<file path="src/rtl/seg7_pkg.sv">
// rtl/seg7_pkg.sv - shared constants, FSM state type and digit patterns for the score display
// Contents: DIGITS, SEG_BLANK, state_t, seg_pattern() (BCD digit -> active-low g..a pattern).
package seg7_pkg;

    localparam int unsigned DIGITS    = 4;
    localparam logic [6:0]  SEG_BLANK = 7'b1111111;

    typedef enum logic [1:0] {
        ST_IDLE,
        ST_CONV,
        ST_COMMIT
    } state_t;

    // Bit order g..a, active-low; non-decimal codes fall back to blank.
    function automatic logic [6:0] seg_pattern(input logic [3:0] d);
        case (d)
            4'd0:    return 7'b1000000;
            4'd1:    return 7'b1111001;
            4'd2:    return 7'b0100100;
            4'd3:    return 7'b0110000;
            4'd4:    return 7'b0011001;
            4'd5:    return 7'b0010010;
            4'd6:    return 7'b0000010;
            4'd7:    return 7'b1111000;
            4'd8:    return 7'b0000000;
            4'd9:    return 7'b0010000;
            default: return SEG_BLANK;
        endcase
    endfunction

endpackage

</file>
<file path="src/rtl/score_seg_display_if.sv">
// rtl/score_seg_display_if.sv - score update channel between game core and display stage
// Signals: score (binary score), score_valid (single-cycle strobe), busy (conversion in flight).
// Modports: master = score source, slave = display stage.
interface score_if #(
    parameter int SCORE_W = 14
);
    logic [SCORE_W-1:0] score;
    logic               score_valid;
    logic               busy;

    modport master (output score, output score_valid, input busy);
    modport slave  (input score, input score_valid, output busy);
endinterface

</file>
<file path="src/rtl/bin2bcd_seq.sv">
// rtl/bin2bcd_seq.sv - sequential shift-add-3 binary to 4-digit BCD converter
// Ports: clk, clr_n (async active-low), start (load bin), bin (operand, <= 9999),
//        done (high during the final iteration cycle), bcd (result, stable once done).
module bin2bcd_seq #(
    parameter int W = 14
) (
    input  logic         clk,
    input  logic         clr_n,
    input  logic         start,
    input  logic [W-1:0] bin,
    output logic         done,
    output logic [15:0]  bcd
);
    localparam int CW = $clog2(W + 1);

    logic            run;
    logic [CW-1:0]   cnt;
    // {bcd accumulator, remaining binary bits}, shifted as one word.
    logic [15+W:0]   sr;
    logic [15:0]     adj;

    always_comb begin
        adj = sr[15+W -: 16];
        for (int i = 0; i < 4; i++) begin
            if (sr[W+4*i +: 4] >= 4'd5) begin
                adj[4*i +: 4] = sr[W+4*i +: 4] + 4'd3;
            end
        end
    end

    always_ff @(posedge clk or negedge clr_n) begin
        if (!clr_n) begin
            run <= 1'b0;
            cnt <= '0;
            sr  <= '0;
        end else if (start) begin
            run <= 1'b1;
            cnt <= '0;
            sr  <= {16'd0, bin};
        end else if (run) begin
            sr  <= {adj, sr[W-1:0]} << 1;
            cnt <= cnt + CW'(1);
            if (done) begin
                run <= 1'b0;
            end
        end
    end

    assign done = run && (cnt == CW'(W - 1));
    assign bcd  = sr[15+W -: 16];

endmodule

</file>
<file path="src/rtl/score_seg_display.sv">
// rtl/score_seg_display.sv - score to BCD conversion and 4-digit multiplexed 7-segment drive
// Ports: clk, clr_n (async active-low), upd (score_if.slave: score/score_valid/busy),
//        seg[6:0] (active-low g..a), an[3:0] (active-low one-hot, an[0]=ones), dp (always off).
// Option: SCORE_SEG_LZB_EN enables leading-zero blanking of digits 1..3.
module score_seg_display
    import seg7_pkg::*;
#(
    parameter int CLK_HZ  = 100_000_000,
    parameter int SCAN_HZ = 1000,
    parameter int SCORE_W = 14
) (
    input  logic              clk,
    input  logic              clr_n,
    score_if.slave            upd,
    output logic [6:0]        seg,
    output logic [DIGITS-1:0] an,
    output logic              dp
);
    localparam int DIV_RAW = CLK_HZ / SCAN_HZ;
    localparam int DIV     = (DIV_RAW < 2) ? 2 : DIV_RAW;
    localparam int SW      = $clog2(DIV);
    localparam int IW      = $clog2(DIGITS);

    state_t             state, state_nx;
    logic               start, commit, done;
    logic               pending;
    logic [SCORE_W-1:0] pend_val, load_val, operand;
    logic [15:0]        conv_bcd, disp, disp_nx;
    logic [SW-1:0]      scan_cnt;
    logic [IW-1:0]      idx, idx_nx;
    logic [3:0]         digit;
    logic [6:0]         seg_nx;
    logic               blank;

    // A strobe in the same cycle as a load wins over the older pending value.
    assign load_val = upd.score_valid ? upd.score : pend_val;
    assign operand  = (32'(load_val) > 32'd9999) ? SCORE_W'(32'd9999) : load_val;
    assign upd.busy = (state != ST_IDLE);
    assign dp       = 1'b1;

    bin2bcd_seq #(.W(SCORE_W)) u_conv (
        .clk   (clk),
        .clr_n (clr_n),
        .start (start),
        .bin   (operand),
        .done  (done),
        .bcd   (conv_bcd)
    );

    always_ff @(posedge clk or negedge clr_n) begin
        if (!clr_n) begin
            state <= ST_IDLE;
        end else begin
            state <= state_nx;
        end
    end

    // COMMIT restarts straight into CONV so busy never dips between back-to-back updates.
    always_comb begin
        state_nx = state;
        start    = 1'b0;
        commit   = 1'b0;
        case (state)
            ST_IDLE: begin
                if (upd.score_valid || pending) begin
                    start    = 1'b1;
                    state_nx = ST_CONV;
                end
            end
            ST_CONV: begin
                if (done) begin
                    state_nx = ST_COMMIT;
                end
            end
            ST_COMMIT: begin
                commit = 1'b1;
                if (upd.score_valid || pending) begin
                    start    = 1'b1;
                    state_nx = ST_CONV;
                end else begin
                    state_nx = ST_IDLE;
                end
            end
            default: state_nx = ST_IDLE;
        endcase
    end

    always_ff @(posedge clk or negedge clr_n) begin
        if (!clr_n) begin
            pending  <= 1'b0;
            pend_val <= '0;
        end else if (start) begin
            pending  <= 1'b0;
        end else if (upd.score_valid) begin
            pending  <= 1'b1;
            pend_val <= upd.score;
        end
    end

    // seg/an are registered from next-state values so a commit shows on the very next edge.
    assign disp_nx = commit ? conv_bcd : disp;
    assign idx_nx  = (scan_cnt == SW'(DIV - 1)) ? idx + IW'(1) : idx;
    assign digit   = disp_nx[{idx_nx, 2'b00} +: 4];

`ifdef SCORE_SEG_LZB_EN
    logic [15:0] upper;
    always_comb begin
        upper = disp_nx >> {idx_nx, 2'b00};
        blank = (idx_nx != '0) && (upper == 16'd0);
    end
`else
    assign blank = 1'b0;
`endif

    assign seg_nx = blank ? SEG_BLANK : seg_pattern(digit);

    always_ff @(posedge clk or negedge clr_n) begin
        if (!clr_n) begin
            disp     <= '0;
            scan_cnt <= '0;
            idx      <= '0;
            an       <= ~DIGITS'(1);
            seg      <= seg_pattern(4'd0);
        end else begin
            disp     <= disp_nx;
            scan_cnt <= (scan_cnt == SW'(DIV - 1)) ? '0 : scan_cnt + SW'(1);
            idx      <= idx_nx;
            an       <= ~(DIGITS'(1) << idx_nx);
            seg      <= seg_nx;
        end
    end

endmodule

</file>
<file path="src/flat_wrapper.sv">
// flat-port wrapper written by rule: the top's interface ports become plain ports
module score_seg_display_flat import seg7_pkg::*;
#(
    parameter int CLK_HZ  = 100_000_000,
    parameter int SCAN_HZ = 1000,
    parameter int SCORE_W = 14
)
  (clk, clr_n, seg, an, dp, upd_score, upd_score_valid, upd_busy);
  score_if #(.SCORE_W(SCORE_W)) upd_i ();
  input  logic clk;
  input  logic clr_n;
  output logic [6:0] seg;
  output logic [DIGITS-1:0] an;
  output logic dp;
  input wire logic [$bits(upd_i.score)-1:0] upd_score;
  input wire logic [$bits(upd_i.score_valid)-1:0] upd_score_valid;
  output wire logic [$bits(upd_i.busy)-1:0] upd_busy;
  assign upd_i.score = upd_score;
  assign upd_i.score_valid = upd_score_valid;
  assign upd_busy = upd_i.busy;
  score_seg_display #(.CLK_HZ(CLK_HZ), .SCAN_HZ(SCAN_HZ), .SCORE_W(SCORE_W)) u_core (.clk(clk), .clr_n(clr_n), .upd(upd_i), .seg(seg), .an(an), .dp(dp));
endmodule
</file>
<file path="config.mk">
export PLATFORM = ihp-sg13g2
export DESIGN_NAME = score_seg_display_flat
export DESIGN_NICKNAME = d
export VERILOG_FILES = /design/src/rtl/seg7_pkg.sv /design/src/rtl/score_seg_display_if.sv /design/src/rtl/bin2bcd_seq.sv /design/src/rtl/score_seg_display.sv /design/src/flat_wrapper.sv
export SDC_FILE = /design/constraint.sdc
export NUM_CORES = 1
export LEC_CHECK = 0
export ABC_AREA = 1
export BUFFER_PORTS_ARGS = -buffer_cell sg13g2_buf_2
export CAP_MARGIN = 40
export CELL_PAD_IN_SITES_DETAIL_PLACEMENT = 1
export CELL_PAD_IN_SITES_GLOBAL_PLACEMENT = 1
export CORE_MARGIN = 20
export CORE_UTILIZATION = 40
export DETAILED_ROUTE_END_ITERATION = 10
export PLACE_DENSITY = 0.76
export SLEW_MARGIN = 10
export SYNTH_ARGS = -nofsm -noshare
export SYNTH_HDL_FRONTEND = slang
export SYNTH_SLANG_ARGS = --single-unit
</file>
<file path="constraint.sdc">
create_clock -name clk -period 1.65 [get_ports clk]
set_input_delay 0.0825 -clock clk [delete_from_list [all_inputs] [get_ports clk]]
set_output_delay 0.0825 -clock clk [all_outputs]
set_load 0.005 [all_outputs]
</file>
* After elaboration in Yosys (flattened, before gate mapping)
Memory sizes are Yosys's and may differ from the RTL's. A register that Yosys moved wholly into a read port is not among the register bits.
Cells that the tools add are included.
** Storage, ports and cells
- Flip-flop bits (word level) :: 91
- ROM bits :: 112
- Input port bits :: 17
- Output and inout port bits :: 13
- Word-level logic and storage cells :: 66
- Memories kept :: 1
** Memory list
- (name not given) :: depth 16, width 7, rd ports 1, clocked after memory_dff 1, write ports 0, RTL line seg7_pkg.sv:16 : case (d)
** Operators by class
- Add/sub/neg operators :: 7
- Magnitude comparators :: 5
- Equal/unequal tests :: 6
- Shift operators :: 2
- Mux-type cells :: 25
- Bitwise logic cells :: 1
- Reductions and logical operators :: 9
** Operators with widths (number)
- 30-bit two-way mux :: 2
- 14-bit two-way mux :: 2
- 4-bit two-way mux :: 5
- 17-bit by 1-bit adder with 17-bit output (second input constant) :: 1
- 17-bit equality test (second input constant) :: 1
- 17-bit two-way mux :: 1
- 4-bit by 3-bit greater-or-equal comparator with 1-bit output (second input constant) :: 4
- 16-bit two-way mux :: 1
- 16-bit by 5-bit variable part select with 4-bit output :: 1
- 14-bit > comparator (second input constant) :: 1
- 4-bit by 2-bit adder with 4-bit output (second input constant) :: 3
- 1-bit two-way mux :: 9
- 2-bit two-way mux :: 3
- 2-bit one-hot mux with 3 select lines :: 1
- 2-bit nonzero test :: 3
- 4-bit by 1-bit adder with 4-bit output (second input constant) :: 1
- 4-bit equality test (second input constant) :: 1
- 2-bit by 1-bit != test with 1-bit output (second input constant) :: 2
- 4-bit inverter :: 1
- 1-bit by 2-bit left shift with 4-bit output (first input constant) :: 1
- 3-bit by 2-bit adder with 3-bit output (second input constant) :: 1
- 3-bit two-way mux :: 1
- 2-bit by 1-bit adder with 2-bit output (second input constant) :: 1
- 2-bit by 1-bit equality test with 1-bit output (second input constant) :: 1
- 7 further kinds :: 7

* Logic depth before layout (Yosys ltp)
Gate-level depths: netlist of the first run.
- Depth after elaboration :: 5
- Depth in mapped cells :: 17
- Gate-level depth less buffers :: 16

* Cells and area by module
From an unflattened synthesis of the first run, not the netlist that was laid out.
** Unflattened totals
- Cells, all modules :: 549
- Area total of the unflattened synthesis :: 8779.4 um^2
** By module, submodules not included
- score_seg_display :: times used 1, cells an instance 335, area each 5463.2 um^2, seq. area each 3086.3 um^2
- bin2bcd_seq :: times used 1, cells an instance 214, area each 3316.2 um^2, seq. area each 1714.6 um^2

* Worst setup path before layout of the first run
Ideal clock, no wire load.
- Kind :: register to register
- Start :: register u_core.scan_cnt[0]
- End :: register u_core.seg[6]
- Library setup time :: 0.117 ns
- Arrival :: 1.310 ns
- Required time :: 1.533 ns
- Slack :: 0.223 ns
- Stages on the path, launching flop included :: 16
- Path buffers :: 1
- Clock period less this slack :: 1.427 ns
- Cells stage by stage :: dfrbpq_1 nand2_2 nor2b_2 nand2_2 nor2_2 nand3_1 nand2_1 buf_8 nor2_2 nand2_1 nand2_1 nor2_1 nand2b_2 nor2_1 nand2_1 and3_1
** Between the ends
- Longest elaborated chain between the ends :: 3
** RTL lines
- from (decl) :: RTL line score_seg_display.sv:29 : logic [SW-1:0] scan_cnt;
- from (signal assigned) :: RTL line score_seg_display.sv:126 : scan_cnt <= (scan_cnt == SW'(DIV - 1)) ? '0 : scan_cnt + SW'(1);
- 17-bit equality test :: RTL line score_seg_display.sv:102 : assign idx_nx = (scan_cnt == SW'(DIV - 1)) ? idx + IW'(1) : idx;
- 2-bit two-way mux :: RTL line score_seg_display.sv:102
- 16-bit by 5-bit variable part select with 4-bit output :: RTL line score_seg_display.sv:103 : assign digit = disp_nx[{idx_nx, 2'b00} +: 4];
- to (decl) :: RTL line score_seg_display.sv:15 : output logic [6:0] seg,
Every way passes these cells.
A chain may end at the register's enable or synchronous reset.

* Final worst setup path of the first run
- Start :: register u_core.scan_cnt[1]
- End :: register u_core.seg[6]
** Between the ends
- Longest elaborated chain between the ends :: 3
** RTL lines
- 17-bit equality test :: RTL line score_seg_display.sv:102
- 2-bit two-way mux :: RTL line score_seg_display.sv:102
- via u_core.idx_nx[1] :: RTL line score_seg_display.sv:30 : logic [IW-1:0] idx, idx_nx;
- 16-bit by 5-bit variable part select with 4-bit output :: RTL line score_seg_display.sv:103
The timed path passes the listed nets, and every way through them passes these cells.

==> reports/results.ini, run 1 <==
[outcome]
status = complete, but fails checks
violations = fanout limit

[job]
drv_cap = 0

[logic_synthesis]
yosys.area.top_type = dfrbpq_1
synth_top_area_share = 0.5702
yosysMostFrequentCell = dfrbpq_1
syn-num-nets = 554
ys_ff_latch = 98
synth_top_flop_cell = dfrbpq_1
syn_avg_cell_area_um2 = 15.68
synth_common_cells = dfrbpq_1, nand2_1, inv_1, o21ai_1, nor2_1
yosys_warnings = 1
yosysUniqueCellTypes = 27
synth_area_leaders = dfrbpq_1, nand2_1, o21ai_1
ys_seq_area_frac = 0.5702
post_synth_inst_count = 537
synth_area_mm2 = 0.008421

[floorplan]
rows = 37
tap-cell-count = 0
ioPinCount = 30
die_h_um = 185.1
core_mm2 = 0.02021
design.die.area_mm2 = 0.03426
die_x_um = 185.1
start_util = 0.4167

[placed_design]
portBuffers = 28
placed_area_mm2 = 0.008889
dp.final_hpwl_mm = 11.33
post-place-ws_ps = -19.40
gp_congestion = 0.4920

[worst_setup_path]
cp_num_cells = 13
critPathCapture = u_core.seg[6]
crit_start = u_core.scan_cnt[1]
endpoint_kind = flip-flop
cpMostUsedCell = nand2_2
ff2ff_path_depth = 13
crit_family = simple AND/OR/NAND/NOR gates
r2r_start = u_core.scan_cnt[1]
crit_required_ps = 1840
critical_path.slowest_cell = dfrbpq_2
setup.worst_path.class = reg2reg
max_stage_delay_ps = 200
cp.arrival_ps = 1750
critPathMaxFanout = 5
start_kind = flip-flop
crit_chain = nand2_2 -> nor2b_2 -> nand2_2 -> nor2_2 -> nand3_1 -> buf_4 -> xnor2_1 -> buf_1 -> nand3_1 -> nor2b_2 -> nor2_1 -> nand2_2 -> and3_1
rrSetupSlack_ps = 90
reg2reg_to = u_core.seg[6]
crit_buf_inv = 2

[sta]
tns_ps = 0
period_share = 0.9479
finClkSkew_ps = 4.098
drv_fanout = 1
timing.fmax_mhz = 639.4
max_slew_margin = 0.9072
timing.final.hold_violations = 0
fin_ws_ps = 86.04
tightest_slew_ps = 232.7
hold_slack_ps = 64.95
drv_slew = 0
finalSetupViolCount = 0
finalCriticalPeriod_ps = 1564

[power]
powerDensity_mw_per_mm2 = 863.5
p_leak_nw = 633.5
power_mw = 8.540
peakVddDrop_v = 0.007518

[detailed_routing]
vias_per_cell = 5.829
drt_pass1_iterations = 4
dr_total_vias = 3742
wl_per_cell_um = 22.95
ant_nets = 0
drc = 0
dr.first_iter.drc_count = 128
drt_wl_total_mm = 14.74

[grt]
antenna_found_initial = 0
grt_start_max_net_pins = 17
grt_pass1_vias = 4099
grt_overflow = 0
track_usage = 0.05976
grt_pass1_wl_mm = 24.16

[min_path]
min_path_type = in2reg
hp-start = upd_score[4]

[layout]
n_fill_cell = 1403
areaGrowthSynthToFinish_pct = 17.45
antennaDiodeCount = 0
drive_gt1_frac = 0.1402
fin_nets = 647
stdcell_area_mm2 = 0.009890

[cts]
numCtsBuffers = 17
ctsRootBufferMaster = buf_8
cts_tree = built
htree_levels = 4
hold_buffers = 0
path_clk_slew_ps = 30
insertion_delay_ps = 300
numClockSinks = 98
cts_max_path_buffers = 2

## report_power, final
part           internal, mW  switching, mW
combinational         0.663           1.11
sequential             4.35          0.219
clock                  1.48          0.717
total                  6.49           2.05
## layout by cell type (no fill, tap or decap)
| master | synthesis | layout |
|---|---|---|
| dfrbpq_1 | 98 | 91 |
| inv_1 | 73 | 86 |
| nand2_1 | 85 | 80 |
| o21ai_1 | 62 | 62 |
| buf_1 | 18 | 59 |
| nor2_1 | 53 | 52 |
| a21oi_1 | 33 | 33 |
| buf_2 | 1 | 32 |
| nand3_1 | 27 | 27 |
| nor3_1 | 18 | 18 |
| buf_16 | 0 | 16 |
| nand2_2 | 10 | 15 |
| a22oi_1 | 11 | 11 |
| nor2b_1 | 8 | 8 |
| xnor2_1 | 7 | 7 |
| dfrbpq_2 | 0 | 7 |
| nor2b_2 | 6 | 6 |
| nor2_2 | 4 | 5 |
| xor2_1 | 4 | 4 |
| a21o_1 | 4 | 4 |
| nand2b_1 | 3 | 3 |
| nand4_1 | 3 | 3 |
| inv_2 | 1 | 2 |
| nor3_2 | 2 | 2 |
| nor4_1 | 2 | 2 |
| buf_8 | 1 | 2 |
| buf_4 | 0 | 2 |
| nand2b_2 | 1 | 1 |
| and3_1 | 1 | 1 |
| tiehi | 1 | 1 |
## cell families after synthesis
group,count (synthesis),share of synthesized area
other,1,0.0008619
AND/OR/NAND/NOR,223,0.2200
XOR/XNOR,11,0.01896
AO/OA/AOI/OAI,110,0.1226
flip-flops,98,0.5702
buffers and inverters,94,0.06745
## per-stage QoR
| step | cells | util |
|---|---|---|
| final | 642 | 0.4895 |
| after global routing | 642 | 0.4895 |
| after CTS | 625 | 0.4816 |
| after detailed placement | 593 | 0.4399 |
| after global placement | 593 | 0.4399 |
| after floorplan | 537 | - |
## final cells by class
cell class,count,area [um2],area share
clock inverter,14,76.20,0.007705
inverter,74,406.4,0.04109
timing repair buffer,94,771.1,0.07797
clock buffer,17,749.3,0.07577
multi-input combinational,344,3066,0.3100
tie,1,7.258,0.0007338
sequential,98,4814,0.4867
## worst min-delay path by stage
| stage | slack [ps] | cells past startpoint | to |
|---|---|---|---|
| final | 60 | 5 | u_core.pend_val[4] |
| after global routing | 70 | 5 | u_core.pend_val[5] |
| after CTS | 50 | 5 | u_core.pend_val[5] |
| after detailed placement | 280 | 1 | u_core.scan_cnt[14] |
| after global placement | 270 | 1 | u_core.scan_cnt[0] |
| after floorplan | 180 | 0 | u_core.an[0] |
## routing by layer
layer | global-route usage | wire [um] | up-vias
Metal1 | - | - | 2010
Metal2 | 0.1551 | 8355 | 1696
Metal3 | 0.09134 | 6197 | 36
Metal4 | 0 | 183 | 0
Metal5 | 0 | 0 | -
## sequential cells by signal, indices dropped and copies added (netlist names)
signal / flops
u_core.seg: 7
u_core.u_conv.sr: 30
u_core.pending: 1
u_core.idx: 2
u_core.state: 2
u_core.pend_val: 14
u_core.u_conv.run: 1
u_core.u_conv.cnt: 4
u_core.disp: 16
u_core.an: 4
u_core.scan_cnt: 17
## what timing repair did
action,CTS,global route
gates resized for setup,1,14
setup buffers,1,17
setup endpoints to repair,5,8
pin swaps,1,12
## tightest hold or removal path, delay by kind of cell
kind,cells,cell delay [ps]
AOI/OAI and AO/OA,2,120
buffers and inverters,2,90
and+or+nand+nor,1,30
No activity file was read; power rests on OpenSTA's default activity.
==> run 2, diff against run 1 <==
--- a/config.mk
+++ b/config.mk
@@ -13,7 +13,9 @@
 export CORE_MARGIN = 20
 export CORE_UTILIZATION = 40
 export DETAILED_ROUTE_END_ITERATION = 10
+export HOLD_SLACK_MARGIN = 0.1
 export PLACE_DENSITY = 0.76
+export SKIP_LAST_GASP = 1
 export SLEW_MARGIN = 10
 export SYNTH_ARGS = -nofsm -noshare
 export SYNTH_HDL_FRONTEND = slang
==> run 2 against run 1 <==
Against the previous run:
- the run still ends with fanout limit unresolved
- critical path type unchanged
- highest routed layer unchanged
- global-route usage about the same
- worst hold slack improved by 50 ps
- worst setup slack got worse by 15 ps
- count of clock-buffer cells in the layout unchanged
- critical path depth unchanged
- routed wire length increased by 0.47%
==> reports/results.ini, run 2 (synthesis results as in run 1) <==
[floorplan]
core_mm2 = 0.02021  ; unchanged
die_x_um = 185.1  ; unchanged
die_h_um = 185.1  ; unchanged
tap-cell-count = 0  ; unchanged
start_util = 0.4167  ; unchanged
rows = 37  ; unchanged
ioPinCount = 30  ; unchanged
design.die.area_mm2 = 0.03426  ; unchanged

[cts]
numCtsBuffers = 17  ; unchanged
cts_tree = built
numClockSinks = 98  ; unchanged
path_clk_slew_ps = 30  ; about the same
insertion_delay_ps = 300  ; about the same
ctsRootBufferMaster = buf_8
cts_max_path_buffers = 2  ; unchanged
htree_levels = 4  ; unchanged

[worst_setup_path]
critical_path.slowest_cell = dfrbpq_2
cpMostUsedCell = nand2_2
cp.arrival_ps = 1760  ; about the same
critPathMaxFanout = 5  ; unchanged
crit_required_ps = 1840  ; about the same
start_kind = flip-flop
endpoint_kind = flip-flop
crit_buf_inv = 2  ; unchanged
max_stage_delay_ps = 200  ; about the same
setup.worst_path.class = reg2reg
crit_chain = nand2_2 -> nor2b_2 -> nand2_2 -> nor2_2 -> nand3_1 -> buf_4 -> xnor2_1 -> buf_1 -> nand3_1 -> nor2b_2 -> nor2_1 -> nand2_2 -> and3_1
crit_family = simple AND/OR/NAND/NOR gates

[detailed_routing]
vias_per_cell = 5.792  ; -0.63%
drc = 0  ; unchanged
topRoutingLayerUsed = Metal4
dr_total_vias = 3782  ; +1.1%
ant_nets = 0  ; unchanged
dr.first_iter.drc_count = 139  ; +8.6%
wl_per_cell_um = 22.67  ; -1.2%
drt_wl_total_mm = 14.81  ; +0.47%
routed-wl-metal3_mm = 6.144  ; -0.86%
drt_pass1_iterations = 4  ; unchanged
drt-metal2-wl_mm = 8.559  ; +2.4%
wl_metal4_um = 101  ; -45%

[sta]
period_share = 0.9568  ; +0.008914
max_slew_margin = 0.9073  ; about the same
finalCriticalPeriod_ps = 1579  ; +14.71 ps
finalSetupViolCount = 0  ; unchanged
tns_ps = 0  ; unchanged
drv_slew = 0  ; unchanged
timing.fmax_mhz = 633.4  ; -0.93%
finClkSkew_ps = 4.188  ; +0.08943 ps
tightest_slew_ps = 232.5  ; -0.2346 ps
timing.final.hold_violations = 0  ; unchanged
drv_fanout = 1  ; unchanged

[power]
p_sw_mw = 2.050  ; +0.15%
peakVddDrop_v = 0.007482  ; -0.48%
power_mw = 8.560  ; +0.24%
clock_power_share = 0.256  ; about the same
p_leak_nw = 626.3  ; -1.2%
p_int_mw = 6.509  ; +0.26%
p_sw_frac = 0.2395  ; about the same
combPwrFrac = 0.210  ; +0.002
p_seq_frac = 0.534  ; about the same
powerDensity_mw_per_mm2 = 848.5  ; -1.7%

[grt]
antenna_found_initial = 0  ; unchanged
track_usage = 0.06014  ; +0.0003760
grt_start_max_net_pins = 17  ; unchanged
grt_pass1_vias = 4135  ; +0.88%
grt_pass1_wl_mm = 24.41  ; +1.0%
grt_overflow = 0  ; unchanged

[placed_design]
dp_cells = 593  ; unchanged
portBuffers = 28  ; unchanged
placed_area_mm2 = 0.008889  ; unchanged
dp.final_hpwl_mm = 11.33  ; unchanged
gp_congestion = 0.4920  ; unchanged

[layout]
final_cell_count_no_fill = 653  ; +1.7%
fin_util = 0.4992  ; +0.009787
stdcell_area_mm2 = 0.01009  ; +2.0%
layout_common_cells = dfrbpq_1, inv_1, nand2_1
antennaDiodeCount = 0  ; unchanged
drive_gt1_frac = 0.1378  ; -0.002361
areaGrowthSynthToFinish_pct = 19.80
regMostFlops = u_core.u_conv.sr
fin_nets = 658  ; +1.7%
reg_top3 = u_core.u_conv.sr: 30 flops, u_core.scan_cnt: 17 flops, u_core.disp: 16 flops
largest_reg_flops = 30  ; unchanged
final_common_cell = dfrbpq_1

[outcome]
status = complete, but fails checks
violations = fanout limit

[job]
drv_cap = 0  ; unchanged

[min_path]
min_path_type = in2reg

==> run 2: routing by layer <==
layer / GRT usage / vias to the layer above
Metal1: - / 2033
Metal2: 0.1584 / 1720
Metal3: 0.09011 / 29
Metal5: 0 / -
Metal4: 0 / 0
==> run 2: layout make-up <==
type                    instances  area (um2)
fillers                      1384       10120
flip-flops and latches         98        4814
multi-input cells             344        3066
repair buffers                105       967.1
clock buffers                  17       749.3
inverters                      74       408.2
clock inverters                14       76.20
tie cells                       1       7.258
==> run 2: timing repair <==
item	4_1_cts	5_1_grt
setup buffers	1	15
cloned	0	0
hold buffers	13	0
hold endpoints to repair	11	0
pin swaps	1	11
setup endpoints to repair	5	15
resized for setup	1	14
==> run 2: worst min-delay path, cell delays in order <==
cell and delay, ps:
buf_2 50, nand2_1 50, o21ai_1 70, nor2_1 50, a21oi_1 40
==> run 2: power groups by stage <==
stage / Sequential, mW / Clock (mW) / Combinational [mW]
global route: 4.63 / 2.32 / 2.05
global placement: 4.58 / 0 / 1.68
finish: 4.57 / 2.19 / 1.80
detailed placement: 4.60 / 0 / 1.76
CTS: 4.58 / 2.23 / 1.79
floorplan: 4.53 / 0 / 1.22
==> run 2: metrics by stage <==
| stage | hold WS (ps) | setup WS [ps] |
|---|---|---|
| after floorplan | 179.5 | 223.3 |
| after global placement | 271.3 | 110.2 |
| after detailed placement | 275.1 | -19.40 |
| after CTS | 100.3 | 16.77 |
| after global routing | 118.3 | -26.10 |
| final | 115.3 | 71.33 |
==> run 2: path summary, 6_finish.rpt <==
| path | startpoint | cells after the start | endpoint | slack [ps] |
|---|---|---|---|---|
| max in group asynchronous | clr_n | 3 | u_core.disp[8] | 1070 |
| max | u_core.scan_cnt[1] | 13 | u_core.seg[6] | 70 |
| min reg2reg | u_core.scan_cnt[0] | 1 | u_core.scan_cnt[0] | 270 |
| min in group asynchronous | clr_n | 2 | u_core.pend_val[10] | 190 |
| max reg2reg | u_core.scan_cnt[1] | 13 | u_core.seg[6] | 70 |
| min | upd_score[2] | 5 | u_core.pend_val[2] | 120 |
==> run 3, diff against run 2 <==
--- a/config.mk
+++ b/config.mk
@@ -14,9 +14,10 @@
 export CORE_UTILIZATION = 40
 export DETAILED_ROUTE_END_ITERATION = 10
 export HOLD_SLACK_MARGIN = 0.1
-export PLACE_DENSITY = 0.76
+export PLACE_DENSITY = 0.71
 export SKIP_LAST_GASP = 1
 export SLEW_MARGIN = 10
 export SYNTH_ARGS = -nofsm -noshare
 export SYNTH_HDL_FRONTEND = slang
 export SYNTH_SLANG_ARGS = --single-unit
+export TNS_END_PERCENT = 100
==> run 3 against run 2 <==
Against the previous run:
- the run still ends with fanout limit unresolved
- total power grew 0.82%
- sequential power is essentially flat
- non-clock buffer count grew 2
- clock skew grew 6.8 ps
- critical endpoint is now u_core.scan_cnt[16]
- largest cell class unchanged
- largest power group unchanged
==> reports/results.ini, run 3 (synthesis results as in run 1) <==
[placed_design]
dp.final_hpwl_mm = 11.94  ; +5.4%
gp_congestion = 0.4930  ; +0.20%
portBuffers = 28  ; unchanged
placed_area_mm2 = 0.008916  ; +0.31%
dp_cells = 595  ; +0.34%

[outcome]
violations = fanout limit
status = complete, but fails checks

[cts]
cts_tree = built
path_clk_slew_ps = 30  ; about the same
insertion_delay_ps = 300  ; about the same
ctsRootBufferMaster = buf_8
htree_levels = 4  ; unchanged
numCtsBuffers = 17  ; unchanged
numClockSinks = 98  ; unchanged
cts_max_path_buffers = 2  ; unchanged

[grt]
antenna_found_initial = 0  ; unchanged
grt_pass1_wl_mm = 25.37  ; +3.9%
grt_overflow = 0  ; unchanged
grt_start_max_net_pins = 17  ; unchanged
track_usage = 0.06404  ; +0.003905
grt_pass1_vias = 4106  ; -0.70%

[sta]
hold_slack_ps = 100.4  ; -14.85 ps
finalCriticalPeriod_ps = 1570  ; -8.715 ps
finClkSkew_ps = 10.95  ; +6.764 ps
timing.final.hold_violations = 0  ; unchanged
tns_ps = 0  ; unchanged
rsz0062_at_grt = yes
period_share = 0.9515  ; -0.005282
timing.fmax_mhz = 637.0  ; +0.56%
drv_slew = 0  ; unchanged
finalSetupViolCount = 0  ; unchanged
drv_fanout = 1  ; unchanged
tightest_slew_ps = 267.6  ; +35.10 ps
max_slew_margin = 0.8933  ; -0.01400

[layout]
fin_nets = 660  ; +0.30%
final_cell_count_no_fill = 655  ; +0.31%
multiInputGateArea_mm2 = 0.003117  ; +1.7%
n_fill_cell = 1367  ; -1.2%
drive_gt1_frac = 0.1664  ; +0.02859
final_common_cell = dfrbpq_1
final-seq-area_mm2 = 0.004814  ; unchanged
antennaDiodeCount = 0  ; unchanged
regMostFlops = u_core.u_conv.sr
layout_common_cells = dfrbpq_1, inv_1, nand2_1
areaGrowthSynthToFinish_pct = 21.16
largest_reg_flops = 30  ; unchanged
reg_top3 = u_core.u_conv.sr: 30 flops, u_core.scan_cnt: 17 flops, u_core.disp: 16 flops
stdcell_area_mm2 = 0.01020  ; +1.1%
fin_util = 0.5049  ; +0.005657

[power]
powerDensity_mw_per_mm2 = 845.9  ; -0.31%
p_leak_nw = 625.6  ; -0.11%
peakVddDrop_v = 0.01638  ; +120%

[worst_setup_path]
start_kind = flip-flop
endpoint_kind = flip-flop
critPathMaxFanout = 3  ; -2
cp.arrival_ps = 1750  ; about the same
rrSetupSlack_ps = 80  ; about the same
crit_required_ps = 1830  ; about the same
setup.worst_path.class = reg2reg

[detailed_routing]
dr.first_iter.drc_count = 188  ; +35%
vias_per_cell = 5.876  ; +1.5%
ant_nets = 0  ; unchanged
dr_total_vias = 3849  ; +1.8%
wl_per_cell_um = 24.09  ; +6.3%
drt_wl_total_mm = 15.78  ; +6.6%
drt_pass1_iterations = 4  ; unchanged
drc = 0  ; unchanged

[min_path]
min_path_type = in2reg

[floorplan]
core_mm2 = 0.02021  ; unchanged
tap-cell-count = 0  ; unchanged
ioPinCount = 30  ; unchanged
design.die.area_mm2 = 0.03426  ; unchanged
start_util = 0.4167  ; unchanged
rows = 37  ; unchanged
die_h_um = 185.1  ; unchanged
die_x_um = 185.1  ; unchanged

[job]
drv_cap = 0  ; unchanged

[run 3: cell count changes in the layout (fill, tap and decap cells not counted), sizes merged]
cell,delta
dlygate4sd3,+3
buf,-1
[run 3: report_power, final]
part | internal (mW) | total, mW | switching (mW)
Sequential | 4.35 | 4.58 | 0.228
Clock | 1.48 | 2.21 | 0.729
Combinational | 0.699 | 1.84 | 1.14
[run 3: worst max-delay path, cell delays in order (launching register included)]
cell and delay [ps]:
dfrbpq_2 200, nand2_2 70, nor2b_2 70, nand2_2 70, buf_2 110, nor3_2 120
nand2_2 60, nor2b_2 70, nand2_2 70, nor2_2 70, nand2_2 70, nor2b_2 70
nand2_2 90, nor3_2 140, nand2_1 90, nand2_1 50, nor2_1 40
[run 3: metrics by stage]
stage                     setup slack [ps]  power [mW]
final                                80.05       8.631
after global routing                -64.44       9.093
after CTS                            1.778       8.644
after detailed placement            -68.15       6.375
after global placement               86.35       6.272
after floorplan                      223.3       5.752
[run 3: final timing paths]
path	end	startpoint	cells after the start
hold reg to reg	u_core.scan_cnt[0]	u_core.scan_cnt[0]	1
hold / removal	u_core.pend_val[8]	upd_score[8]	5
min in group asynchronous	u_core.pend_val[2]	clr_n	2
setup / recovery	u_core.scan_cnt[16]	u_core.scan_cnt[0]	16
setup reg to reg	u_core.scan_cnt[16]	u_core.scan_cnt[0]	16
max in group asynchronous	u_core.u_conv.sr[29]	clr_n	4
[run 3: metal layers]
| metal | wire (um) | vias up | global-route usage |
|---|---|---|---|
| Metal4 | 339 | 0 | 0.0003972 |
| Metal5 | 0 | - | 0 |
| Metal2 | 8940 | 1748 | 0.1690 |
| Metal1 | - | 2044 | - |
| Metal3 | 6500 | 57 | 0.09542 |
[run 3: what timing repair did]
action / in CTS / in global routing
hold buffers: 16 / 0
pin swaps: 2 / 17
endpoints found under the hold margin: 13 / 0
gates cloned: 0 / 0
setup buffers: 3 / 10
gates resized for setup: 0 / 32
setup endpoints to repair: 5 / 15
[run 3: area by class of cell]
| cell class | count | area share |
|---|---|---|
| flip-flops and latches | 98 | 0.4718 |
| repair buffers | 107 | 0.09995 |
| clock inverters | 14 | 0.007469 |
| tie cells | 1 | 0.0007114 |
| inverters | 74 | 0.04108 |
| clock buffers | 17 | 0.07345 |
| multi-input cells | 344 | 0.3055 |
